$ cat config.mk
export PLATFORM = asap7
export DESIGN_NAME = icache_refill_unit
export DESIGN_NICKNAME = d
export VERILOG_FILES = /design/src/rtl/icache_refill_unit.sv
export SDC_FILE = /design/constraint.sdc
export NUM_CORES = 1
export LEC_CHECK = 0
export ABC_AREA = 1
export BUFFER_PORTS_ARGS = -buffer_cell BUFx4_ASAP7_75t_R
export CORE_MARGIN = 2
export CORE_UTILIZATION = 30
export CORNER = TC
export CTS_BUF_LIST = BUFx2_ASAP7_75t_R
export DETAILED_ROUTE_END_ITERATION = 10
export SLEW_MARGIN = 20
export SYNTH_ARGS = -nofsm -noshare
export SYNTH_HDL_FRONTEND = slang
export SYNTH_SLANG_ARGS = --single-unit
export TNS_END_PERCENT = 20
$ cat constraint.sdc
# times in ps, capacitances in fF
create_clock -name clock -period 355 [get_ports clock]
set_clock_uncertainty 5 [all_clocks]
set_input_delay 71 -clock clock [delete_from_list [all_inputs] [get_ports clock]]
set_output_delay 71 -clock clock [all_outputs]
set_load 1 [all_outputs]
$ cat src/rtl/icache_refill_unit.sv
// Refills one instruction-cache line: eight req/ack bus beats, then a held write strobe.
// Minimum latency is 17 cycles from refill_start; stall extends WRITE, and bus waits extend READ.
module icache_refill_unit #(
   parameter int LINE_WORDS = 8,
   parameter int MAX_WAIT   = 255,
   parameter int VLEN       = 32,
   parameter int PLEN       = 32
) (
   input  logic                        clock,
   input  logic                        reset_n,
   input  logic                        refill_start,
   input  logic [VLEN-6:0]             refill_vaddr,
   input  logic [PLEN-6:0]             refill_paddr,
   input  logic                        refill_abort,
   output logic                        refill_busy,
   output logic                        refill_done,
   output logic                        refill_fault,
   output logic                        mem_req,
   output logic [PLEN-1:0]             mem_addr,
   input  logic                        mem_ack,
   input  logic [31:0]                 mem_rdata,
   input  logic                        mem_err,
   input  logic                        stall,
   output logic [VLEN-6:0]             cache_port_addr,
   output logic [LINE_WORDS-1:0][31:0] cache_port_data,
   output logic                        cache_port_set
);

   localparam int BEAT_W = $clog2(LINE_WORDS);
   localparam int WAIT_W = $clog2(MAX_WAIT + 1);
   localparam logic [BEAT_W-1:0] LAST_BEAT = BEAT_W'(LINE_WORDS - 1);
   localparam logic [WAIT_W-1:0] WAIT_LAST = WAIT_W'(MAX_WAIT - 1);

   typedef enum logic [1:0] {IDLE, READ, WRITE, DRAIN} state_t;

   state_t                      r_state;
   state_t                      w_state_nxt;
   logic                        r_mem_req;
   logic                        w_req_nxt;
   logic [BEAT_W-1:0]           r_beat;
   logic [WAIT_W-1:0]           r_wait;
   logic [VLEN-6:0]             r_vaddr;
   logic [PLEN-6:0]             r_paddr;
   logic [LINE_WORDS-1:0][31:0] r_data;
   logic                        w_latch;
   logic                        w_store;
   logic                        w_wait_clr;
   logic                        w_wait_inc;
   logic                        w_wait_hit;

   always_ff @(posedge clock or negedge reset_n) begin
      if (!reset_n) begin
         r_state <= IDLE;
      end else begin
         r_state <= w_state_nxt;
      end
   end

   assign w_wait_hit = (r_wait == WAIT_LAST);

   always_comb begin
      w_state_nxt    = r_state;
      w_req_nxt      = r_mem_req;
      w_latch        = 1'b0;
      w_store        = 1'b0;
      w_wait_clr     = 1'b0;
      w_wait_inc     = 1'b0;
      refill_done    = 1'b0;
      refill_fault   = 1'b0;
      cache_port_set = 1'b0;
      case (r_state)
         IDLE: begin
            if (refill_start) begin
               w_latch     = 1'b1;
               w_wait_clr  = 1'b1;
               w_state_nxt = READ;
            end
         end
         READ: begin
            // Abort outranks ack, error and timeout; an outstanding beat must still be drained.
            if (refill_abort) begin
               if (!r_mem_req || mem_ack) begin
                  w_req_nxt   = 1'b0;
                  w_state_nxt = IDLE;
               end else begin
                  w_state_nxt = DRAIN;
               end
            end else if (!r_mem_req) begin
               w_req_nxt  = 1'b1;
               w_wait_clr = 1'b1;
            end else if (mem_ack) begin
               w_req_nxt = 1'b0;
               if (mem_err) begin
                  refill_fault = 1'b1;
                  w_state_nxt  = IDLE;
               end else begin
                  w_store = 1'b1;
                  if (r_beat == LAST_BEAT) begin
                     w_state_nxt = WRITE;
                  end
               end
            end else if (w_wait_hit) begin
               refill_fault = 1'b1;
               w_state_nxt  = DRAIN;
            end else begin
               w_wait_inc = 1'b1;
            end
         end
         WRITE: begin
            if (refill_abort) begin
               w_state_nxt = IDLE;
            end else begin
               cache_port_set = 1'b1;
               if (!stall) begin
                  refill_done = 1'b1;
                  w_state_nxt = IDLE;
               end
            end
         end
         DRAIN: begin
            if (mem_ack) begin
               w_req_nxt   = 1'b0;
               w_state_nxt = IDLE;
            end
         end
         default: begin
            w_req_nxt   = 1'b0;
            w_state_nxt = IDLE;
         end
      endcase
   end

   always_ff @(posedge clock or negedge reset_n) begin
      if (!reset_n) begin
         r_mem_req <= 1'b0;
         r_beat    <= '0;
         r_wait    <= '0;
         r_vaddr   <= '0;
         r_paddr   <= '0;
         r_data    <= '0;
      end else begin
         r_mem_req <= w_req_nxt;
         if (w_latch) begin
            r_vaddr <= refill_vaddr;
            r_paddr <= refill_paddr;
            r_beat  <= '0;
         end else if (w_store) begin
            r_data[r_beat] <= mem_rdata;
            r_beat         <= r_beat + 1'b1;
         end
         if (w_wait_clr) begin
            r_wait <= '0;
         end else if (w_wait_inc) begin
            r_wait <= r_wait + 1'b1;
         end
      end
   end

   assign refill_busy     = (r_state != IDLE);
   assign mem_req         = r_mem_req;
   assign mem_addr        = {r_paddr, r_beat, 2'b00};
   assign cache_port_addr = r_vaddr;
   assign cache_port_data = r_data;

endmodule

==> results of run 1 <==
[power by group through the flow]
stage / clock [W] / sequential [W] / combinational, W
finish: 0.000684 / 0.00106 / 0.00135
global route: 0.000742 / 0.00107 / 0.00142
CTS: 0.000697 / 0.00106 / 0.00134
detailed placement: 0 / 0.00108 / 0.00118
global placement: 0 / 0.00108 / 0.00117
floorplan: 0 / 0.00106 / 0.000729
[synth_stat cells (4+ instances only)]
| master | count | share of area, % |
|---|---|---|
| BUFx4f | 5 | 0.22 |
| INVx2 | 4 | 0.090 |
| NOR2x1 | 77 | 2.6 |
| NAND3x1 | 228 | 14 |
| BUFx3 | 25 | 0.84 |
| OAI21x1 | 242 | 11 |
| NAND2x1 | 243 | 8.2 |
| XOR2x2 | 5 | 0.31 |
| AO21x1 | 92 | 3.1 |
| BUFx4 | 10 | 0.39 |
| AND2x2 | 35 | 1.2 |
| INVx1 | 338 | 5.7 |
| AOI21x1 | 5 | 0.22 |
| AND3x1 | 6 | 0.20 |
| OR3x1 | 34 | 1.1 |
| BUFx2 | 117 | 3.3 |
| DFFASRHQNx1 | 324 | 47 |
[flip-flops by register name (all words and copies together) (netlist names)]
| register | cells |
|---|---|
| cache_port_data | 256 |
| cache_port_addr | 27 |
| r_paddr | 27 |
| r_wait | 8 |
| r_beat | 3 |
| r_state | 2 |
| mem_req | 1 |
[cell families after synthesis]
family / synth area share [%]
AO/OA/AOI/OAI: 14.2
XOR/XNOR: 0.308
flip-flops: 47.2
other: 0.0336
buffers and inverters: 10.6
AND/OR/NAND/NOR: 27.7
[worst max-delay path: cells and delay by family, from the launching register on]
family / cells / cell delay (ps)
buffers and inverters: 3 / 48
and+or+nand+nor: 3 / 65
AOI/OAI and AO/OA: 1 / 18
DFF: 1 / 63
[how the worst min path moves through the flow]
stage	startpoint	to	slack (ps)	cells past startpoint
2_1_floorplan	reset_n	cache_port_addr[0]	45	0
3_3_place_gp	r_wait[2]	r_wait[2]	57	1
3_5_place_dp	r_wait[2]	r_wait[2]	58	1
4_1_cts	mem_rdata[6]	cache_port_data[102]	0.6	4
5_1_grt	mem_rdata[21]	cache_port_data[181]	0.6	4
6_report	mem_rdata[21]	cache_port_data[181]	18	4
[layout make-up]
class                      count  share of cell area (%)
clock buffer                  92                    1.93
inverter                     343                    4.41
tie                          326                    4.09
sequential                   324                    35.3
clock inverter                15                   0.255
tap                          271                    2.27
multi-input combinational    974                    31.6
timing repair buffer         738                    20.1
[timing repair]
item	in CTS	in global routing
hold endpoints to repair	420	95
setup endpoints to repair	5	13
hold buffers	206	28
pin swaps	4	3
setup buffers	12	4
[per-stage QoR]
step | hold WS (ps) | power [W] | cells | cell area, sq um
4_1_cts | 0.566 | 0.00309 | 3050 | 345
3_3_place_gp | 56.9 | 0.00225 | 2725 | 321
2_1_floorplan | 44.8 | 0.00179 | 2125 | 275
3_5_place_dp | 57.9 | 0.00226 | 2725 | 321
6_report | 18.0 | 0.00309 | 3083 | 348
5_1_grt | 0.632 | 0.00323 | 3083 | 348
[metal layers]
metal | routed length, microns | GRT usage, % | up-vias
M1 | - | - | 7160
M2 | 3000 | 18.9 | 11300
M3 | 3870 | 16.9 | 1321
M4 | 992 | 4.01 | 333
M5 | 391 | 2.29 | 4
M6 | 0 | 0 | 0
M7 | 0 | 0 | -
==> results.tsv, run 1 <==
metric	value	unit
fmax	2.59	GHz
Synth Register Bits	324	
TritonCTS Buffers	60	
Final Cycle Share	109	%
final wirelength	8.26	mm
failing checks	negative setup slack	
routed vias	20100	
Cell Chain, Critical Path	INVx1, NOR2x1, NAND2x1, INVx1, AO21x1, AND4x1, BUFx4f	
area of the die	1120	sq um
WP data arrival	310	ps
top-level I/O count	413	
Power Density	8870	nW/um^2
WL per Instance	2.68	microns
clk buf depth	3	
grt total ovfl	0	
RR Startpoint	r_beat[0]	
r2r setup slk	16	ps
Final Core Density	40.7	%
Die H	33.5	microns
crit-path max FO	2	
share of layout cells above drive strength 1	32.2	%
clock tree sinks	324	
row count	108	
most used cell, CP	INVx1	
ys flop type	DFFASRHQNx1	
Leak	280	nW
multi-input logic area	110	sq um
critical path capture point type	output port	
TritonCTS clock tree	built	
reg2reg end	cache_port_data[84]	
Final nets	2860	
global-route wire length before repair	11.8	mm
Comb pwr share	43.6	%
reported max-cap violation count	0	
Final GP Congestion	0.566	
crit path to	refill_fault	
Place WS	8.88	ps
Worst setup SP type	register	
largest net degree at the start of global routing	86	
Req. time, crit path	279	ps
Internal Power	0.00185	W
Yosys warnings	1	
CP max stage cell	DFFASRHQNx1	
Clk pin slew, worst setup/hold paths	27	ps
Port Buffers	410	
switching part of the total	40.0	%
Area Overhead vs Synth	33.7	%
ys async rst share	100	%
CP Launch Point	r_wait[0]	
hold crit path type	input pin to register	
Netlist Area Pre-Place	260	sq um
clock share of power	22.2	%
DRT iter0 DRCs	327	
Slew HR	26.8	%
Avg Cell Area, Syn	0.145	sq um
setup violators final	1	
vias per cell	6.53	
most frequent cells in the layout	BUFx4 (404), INVx1 (329), BUFx2 (325), DFFASRHQNx1 (324), TIEHIx1 (324)	
Max VDD drop	2.76	mV
Worst-Margin Slew	234	ps
post-synth cell types	28	
# fillers	4102	
vias in the first global route	18300	
min Tclk post-route	386	ps
H-tree Lvls	2	
Core Area	857	sq um
critical path type	register to output port	
fin worst setup slack	-30.7	ps
RSZ-0062 raised after global routing	yes	
slowest stage delay, CP	63	ps
Reg power frac	34.2	%
commonest non-fill, non-tap cell in the layout	BUFx4	
Starting Density	30.4	%
Reg area	123	sq um
hpwl dp	5.82	mm
Hold Fails Final Rpt	0	
post-route ant nets	0	
antenna cells	0	
residual DRC count	0	
worst skew pair latency	114	ps
Clock Tree Root	BUFx2	
status	finished, violations left	
max-slew violation count	0	
register area share after synthesis	47.2	%
Syn Inst Count	1801	
GRT Overall Usage	8.58	%
Die X	33.5	microns
Worst Reg2Reg Path Length in Cells	5	
Net Sw Power	0.00124	W
Final TNS setup	-30.7	ps
Detailed Routing Iterations Pass 1	4	
No activity file was read; power rests on OpenSTA's default activity.
==> run 2, diff against run 1 <==
--- a/config.mk
+++ b/config.mk
@@ -7,11 +7,14 @@
 export LEC_CHECK = 0
 export ABC_AREA = 1
 export BUFFER_PORTS_ARGS = -buffer_cell BUFx4_ASAP7_75t_R
+export CELL_PAD_IN_SITES_DETAIL_PLACEMENT = 2
+export CELL_PAD_IN_SITES_GLOBAL_PLACEMENT = 2
 export CORE_MARGIN = 2
 export CORE_UTILIZATION = 30
 export CORNER = TC
 export CTS_BUF_LIST = BUFx2_ASAP7_75t_R
 export DETAILED_ROUTE_END_ITERATION = 10
+export PLACE_DENSITY_LB_ADDON = 0.1
 export SLEW_MARGIN = 20
 export SYNTH_ARGS = -nofsm -noshare
 export SYNTH_HDL_FRONTEND = slang
==> run 2 against run 1 <==
Effect of this change: the flow still finishes with violations (negative setup slack); largest power group unchanged; critical path depth unchanged; sequential share of layout area up 0.46 points; non-clock buffer count is 54 lower; final cell count shrank 1.9%; register-to-register slack better by 8 ps; global-route usage is 0.66 points higher; clock-buffer cell count stayed put.
==> results.tsv, run 2 (synthesized netlist as in run 1, its figures left out) <==
metric	value	unit
status	finished, violations left	
failing checks	negative setup slack	
Clk pin slew, worst setup/hold paths	25	ps
Leak	275	nW
antenna cells	0	
WL per Instance	2.95	microns
vias in the first global route	19100	
Port Buffers	410	
grt total ovfl	0	
M2 usage	19.7	%
fin worst setup slack	-26.9	ps
Die H	33.5	microns
setup violators final	1	
commonest non-fill, non-tap cell in the layout	BUFx4	
Area Overhead vs Synth	32.0	%
Final GP Congestion	0.548	
Power Density	8680	nW/um^2
Worst setup SP type	register	
hold crit path type	input pin to register	
final wirelength	8.93	mm
residual DRC count	0	
GR Layer Usage M4	3.91	%
post-route ant nets	0	
share of layout cells above drive strength 1	30.7	%
clk buf depth	3	
clock tree sinks	324	
Max VDD drop	2.29	mV
Final nets	2812	
H-tree Lvls	3	
max reg flops	256	
worst skew pair latency	107	ps
largest net degree at the start of global routing	65	
TritonCTS clock tree	built	
min Tclk post-route	382	ps
Die X	33.5	microns
Final Cycle Share	108	%
DRT iter0 DRCs	325	
top-level I/O count	413	
GRT Overall Usage	9.24	%
Slew HR	35.3	%
Core Area	857	sq um
max-slew violation count	0	
Clock Tree Root	BUFx2	
routed vias	20100	
M3 Resource Use GR	18.8	%
RSZ-0062 raised after global routing	yes	
global-route wire length before repair	12.5	mm
row count	108	
TritonCTS Buffers	66	
most frequent cells in the layout	BUFx4 (405), INVx1 (330), DFFASRHQNx1 (324), TIEHIx1 (324), BUFx2 (275)	
Starting Density	30.4	%
reported max-cap violation count	0	
WP data arrival	306	ps
Req. time, crit path	279	ps
Final Power	0.00299	W
hpwl dp	6.26	mm
critical path capture point type	output port	
Hold WS	17.1	ps
area of the die	1120	sq um
Detailed Routing Iterations Pass 1	4	
fmax	2.62	GHz
Worst-Margin Slew	207	ps
critical path type	register to output port	
crit-path max FO	2	
vias per cell	6.65	
busiest grt layer	M2	
Hold Fails Final Rpt	0	
## run 2: changes by cell type in the layout (fill, tap and decap cells not counted)
cell / change
BUFx12f: +1
BUFx16f: +1
BUFx2: -50
BUFx24: -1
BUFx3: -4
BUFx4: +1
BUFx4f: +1
BUFx6f: -2
BUFx8: -1
INVx1: +1
INVx2: -7
INVx3: -1
INVx4: +1
## run 2: final cells by class
class | instances | area, sq um
clock buffers | 92 | 6.71
clock inverters | 9 | 0.554
well taps | 271 | 7.90
inverters | 343 | 15.4
repair buffers | 684 | 66.0
multi-input cells | 974 | 110
flip-flops and latches | 324 | 123
tie cells | 326 | 14.3
fillers | 5244 | 513
## run 2: final timing paths
kind	cells past startpoint	endpoint	slack [ps]	startpoint
worst max-delay path	7	refill_fault	-27	r_wait[0]
worst min-delay path	4	mem_req	17	mem_ack
worst max register to register	8	cache_port_data[170]	24	r_state[0]
worst min register to register	3	cache_port_data[153]	59	cache_port_data[153]
max in group asynchronous	7	cache_port_addr[8]	211	reset_n
min in group asynchronous	5	cache_port_data[71]	30	reset_n
## run 2: repair_timing
action / in CTS / in global routing
pin swaps: 3 / 1
cloned: 0 / 0
gates resized for setup: 9 / 5
hold buffers: 145 / 38
setup endpoints to repair: 6 / 7
endpoints found under the hold margin: 306 / 42
setup buffers: 11 / 2
## run 2: stage by stage
step / utilization (%) / setup WS [ps] / cells / area, sq um / setup TNS (ps)
after global placement: 37.5 / 14.9 / 2724 / 321 / 0
final: 40.1 / -26.9 / 3023 / 344 / -26.9
after detailed placement: 37.5 / 8.73 / 2724 / 321 / 0
after floorplan: - / 33.4 / 2125 / 275 / 0
after CTS: 39.7 / -39.0 / 2981 / 340 / -49.0
after global routing: 40.1 / -53.2 / 3023 / 344 / -85.9
## run 2: power breakdown
part / total, W / internal [W] / switching, W
logic: 0.00124 / 0.000538 / 0.000705
registers: 0.00106 / 0.000960 / 0.0000993
clock network: 0.000683 / 0.000261 / 0.000422
## run 2: worst max-delay path, stage by stage, from the launching register on
cell and delay (ps):
DFFASRHQNx1 63, INVx1 17, NOR2x1 18, NAND2x1 14, INVx1 12, AO21x1 19
AND4x1 34, BUFx4f 21
## run 2: metal layers
layer	routed length [microns]	vias to the layer above
M4	816	331
M6	0	0
M1	-	7052
M7	0	-
M5	416	0
M2	3370	11700
M3	4320	985
==> run 3, diff against run 2 <==
--- a/config.mk
+++ b/config.mk
@@ -10,7 +10,7 @@
 export CELL_PAD_IN_SITES_DETAIL_PLACEMENT = 2
 export CELL_PAD_IN_SITES_GLOBAL_PLACEMENT = 2
 export CORE_MARGIN = 2
-export CORE_UTILIZATION = 30
+export CORE_UTILIZATION = 38
 export CORNER = TC
 export CTS_BUF_LIST = BUFx2_ASAP7_75t_R
 export DETAILED_ROUTE_END_ITERATION = 10
==> constraint.sdc (replaced) <==
# times in ps, capacitances in fF
create_clock -name clock -period 355 [get_ports clock]
set_clock_uncertainty 5 [all_clocks]
set_input_delay 106.5 -clock clock [delete_from_list [all_inputs] [get_ports clock]]
set_output_delay 106.5 -clock clock [all_outputs]
set_load 1 [all_outputs]
==> run 3 against run 2 <==
Effect of this change: largest power group unchanged; the flow still finishes with violations (negative setup slack); critical path type unchanged; sequential cell count stayed put; core utilization grew 11 points; cell area down 0.36%; sequential share of layout area increased by 0.13 points; via count decreased by 1.6%.
==> results.tsv, run 3 (synthesized netlist as in run 1, its figures left out) <==
metric	value	unit
status	finished, violations left	
failing checks	negative setup slack	
global-route wire length before repair	11.7	mm
Worst setup SP type	register	
WP data arrival	317	ps
Clk pin slew, worst setup/hold paths	25	ps
reported max-cap violation count	0	
Die X	30.2	microns
Final GP Congestion	0.572	
Clock Tree Root	BUFx2	
TritonCTS Buffers	60	
Port Buffers	410	
row count	96	
clock share of power	22.7	%
DRT iter0 DRCs	353	
delay-heaviest family, CP	simple AND/OR/NAND/NOR gates	
Placed Instances	2710	
Final nets	2721	
most frequent cells in the layout	BUFx4 (330), DFFASRHQNx1 (324), TIEHIx1 (324), NAND2x1 (242), OAI21x1 (242)	
Hold Fails Final Rpt	0	
Net Sw Power	0.00125	W
CP bufs+invs	2	
Internal Power	0.00180	W
routed vias	19800	
Power Density	8910	nW/um^2
Detailed Routing Iterations Pass 1	4	
commonest non-fill, non-tap cell in the layout	BUFx4	
min Tclk post-route	428	ps
Area Overhead vs Synth	31.5	%
critical path type	register to output port	
antenna cells	0	
clk buf depth	3	
H-tree Lvls	2	
clock tree sinks	324	
residual DRC count	0	
Reg power frac	35.1	%
crit-path max FO	3	
Final TNS setup	-149	ps
setup violators final	5	
RSZ-0062 raised after global routing	yes	
Leak	288	nW
Comb pwr share	42.2	%
# fillers	4524	
CP max stage cell	DFFASRHQNx1	
share of layout cells above drive strength 1	33.8	%
vias in the first global route	18400	
largest net degree at the start of global routing	66	
fin worst setup slack	-73.4	ps
worst skew pair latency	113	ps
area of the die	911	sq um
Core Area	676	sq um
critical path capture point type	output port	
final wirelength	8.43	mm
grt total ovfl	0	
hold crit path type	input pin to asynchronous set/reset pin	
Worst-Margin Slew	224	ps
fmax	2.33	GHz
vias per cell	6.79	
Die H	30.2	microns
Final Cycle Share	121	%
GRT Overall Usage	10.5	%
max reg flops	256	
Layout Cells excl Fill	2915	
top-level I/O count	413	
Slew HR	30.0	%
TritonCTS clock tree	built	
switching part of the total	41.1	%
max-slew violation count	0	
Cell Chain, Critical Path	NOR2x1, NAND2x1, INVx1, AO21x1, AND4x1, BUFx4f	
hpwl dp	6.01	mm
slowest stage delay, CP	69	ps
Final Core Density	50.7	%
post-route ant nets	0	
Req. time, crit path	244	ps
Max VDD drop	3.30	mV
Starting Density	38.5	%
WL per Instance	2.89	microns
[run 3: per-layer routing]
layer | GRT usage [%] | vias up | wire [microns]
M3 | 21.2 | 1077 | 4120
M1 | - | 6882 | -
M2 | 22.2 | 11500 | 3010
M5 | 3.60 | 2 | 468
M6 | 0 | 2 | 0
M4 | 4.41 | 330 | 839
M7 | 0 | - | 0
[run 3: path summary, 6_finish.rpt]
kind	from	depth (start not counted)	slack, ps	end
min in group clock	refill_paddr[26]	3	30	r_paddr[26]
max	r_wait[5]	6	-73	refill_fault
min reg2reg	cache_port_data[86]	3	59	cache_port_data[86]
max reg2reg	r_state[1]	8	21	cache_port_data[180]
min	reset_n	3	18	cache_port_data[34]
max in group asynchronous	reset_n	4	225	cache_port_data[165]
[run 3: per-stage QoR]
stage | setup slack [ps] | hold slack (ps) | cell area [sq um] | total power [W]
2_1_floorplan | 1.50 | 54.9 | 275 | 0.00179
3_3_place_gp | -14.9 | 57.3 | 323 | 0.00227
3_5_place_dp | -14.0 | 57.6 | 323 | 0.00229
4_1_cts | -79.3 | 1.60 | 333 | 0.00300
5_1_grt | -99.0 | 0.276 | 343 | 0.00319
6_report | -73.4 | 18.3 | 343 | 0.00305
[run 3: final cells by class]
class | count | area, sq um | share of cell area, %
repair buffers | 599 | 63.1 | 18.4
clock buffers | 95 | 6.93 | 2.02
tie cells | 326 | 14.3 | 4.16
clock inverters | 13 | 0.758 | 0.221
multi-input cells | 974 | 110 | 32.2
flip-flops and latches | 324 | 123 | 35.9
inverters | 343 | 17.3 | 5.06
well taps | 241 | 7.03 | 2.05
[run 3: worst min-delay path: cells and delay by family]
kind                   cells  cell delay (ps)
buffers and inverters      3               55
[run 3: repair_timing]
| action | in CTS | in global routing |
|---|---|---|
| endpoints found under the setup margin | 8 | 202 |
| hold endpoints to repair | 25 | 54 |
| resized for setup | 19 | 218 |
| cloned | 0 | 1 |
| pin swaps | 2 | 5 |
| setup buffers | 11 | 29 |
| hold buffers | 3 | 54 |
[run 3: power groups by stage]
stage          registers [W]  clock network, W  logic (W)
2_1_floorplan        0.00106                 0   0.000729
3_3_place_gp         0.00108                 0    0.00119
3_5_place_dp         0.00109                 0    0.00121
4_1_cts              0.00106          0.000705    0.00124
5_1_grt              0.00108          0.000746    0.00136
6_report             0.00107          0.000694    0.00129
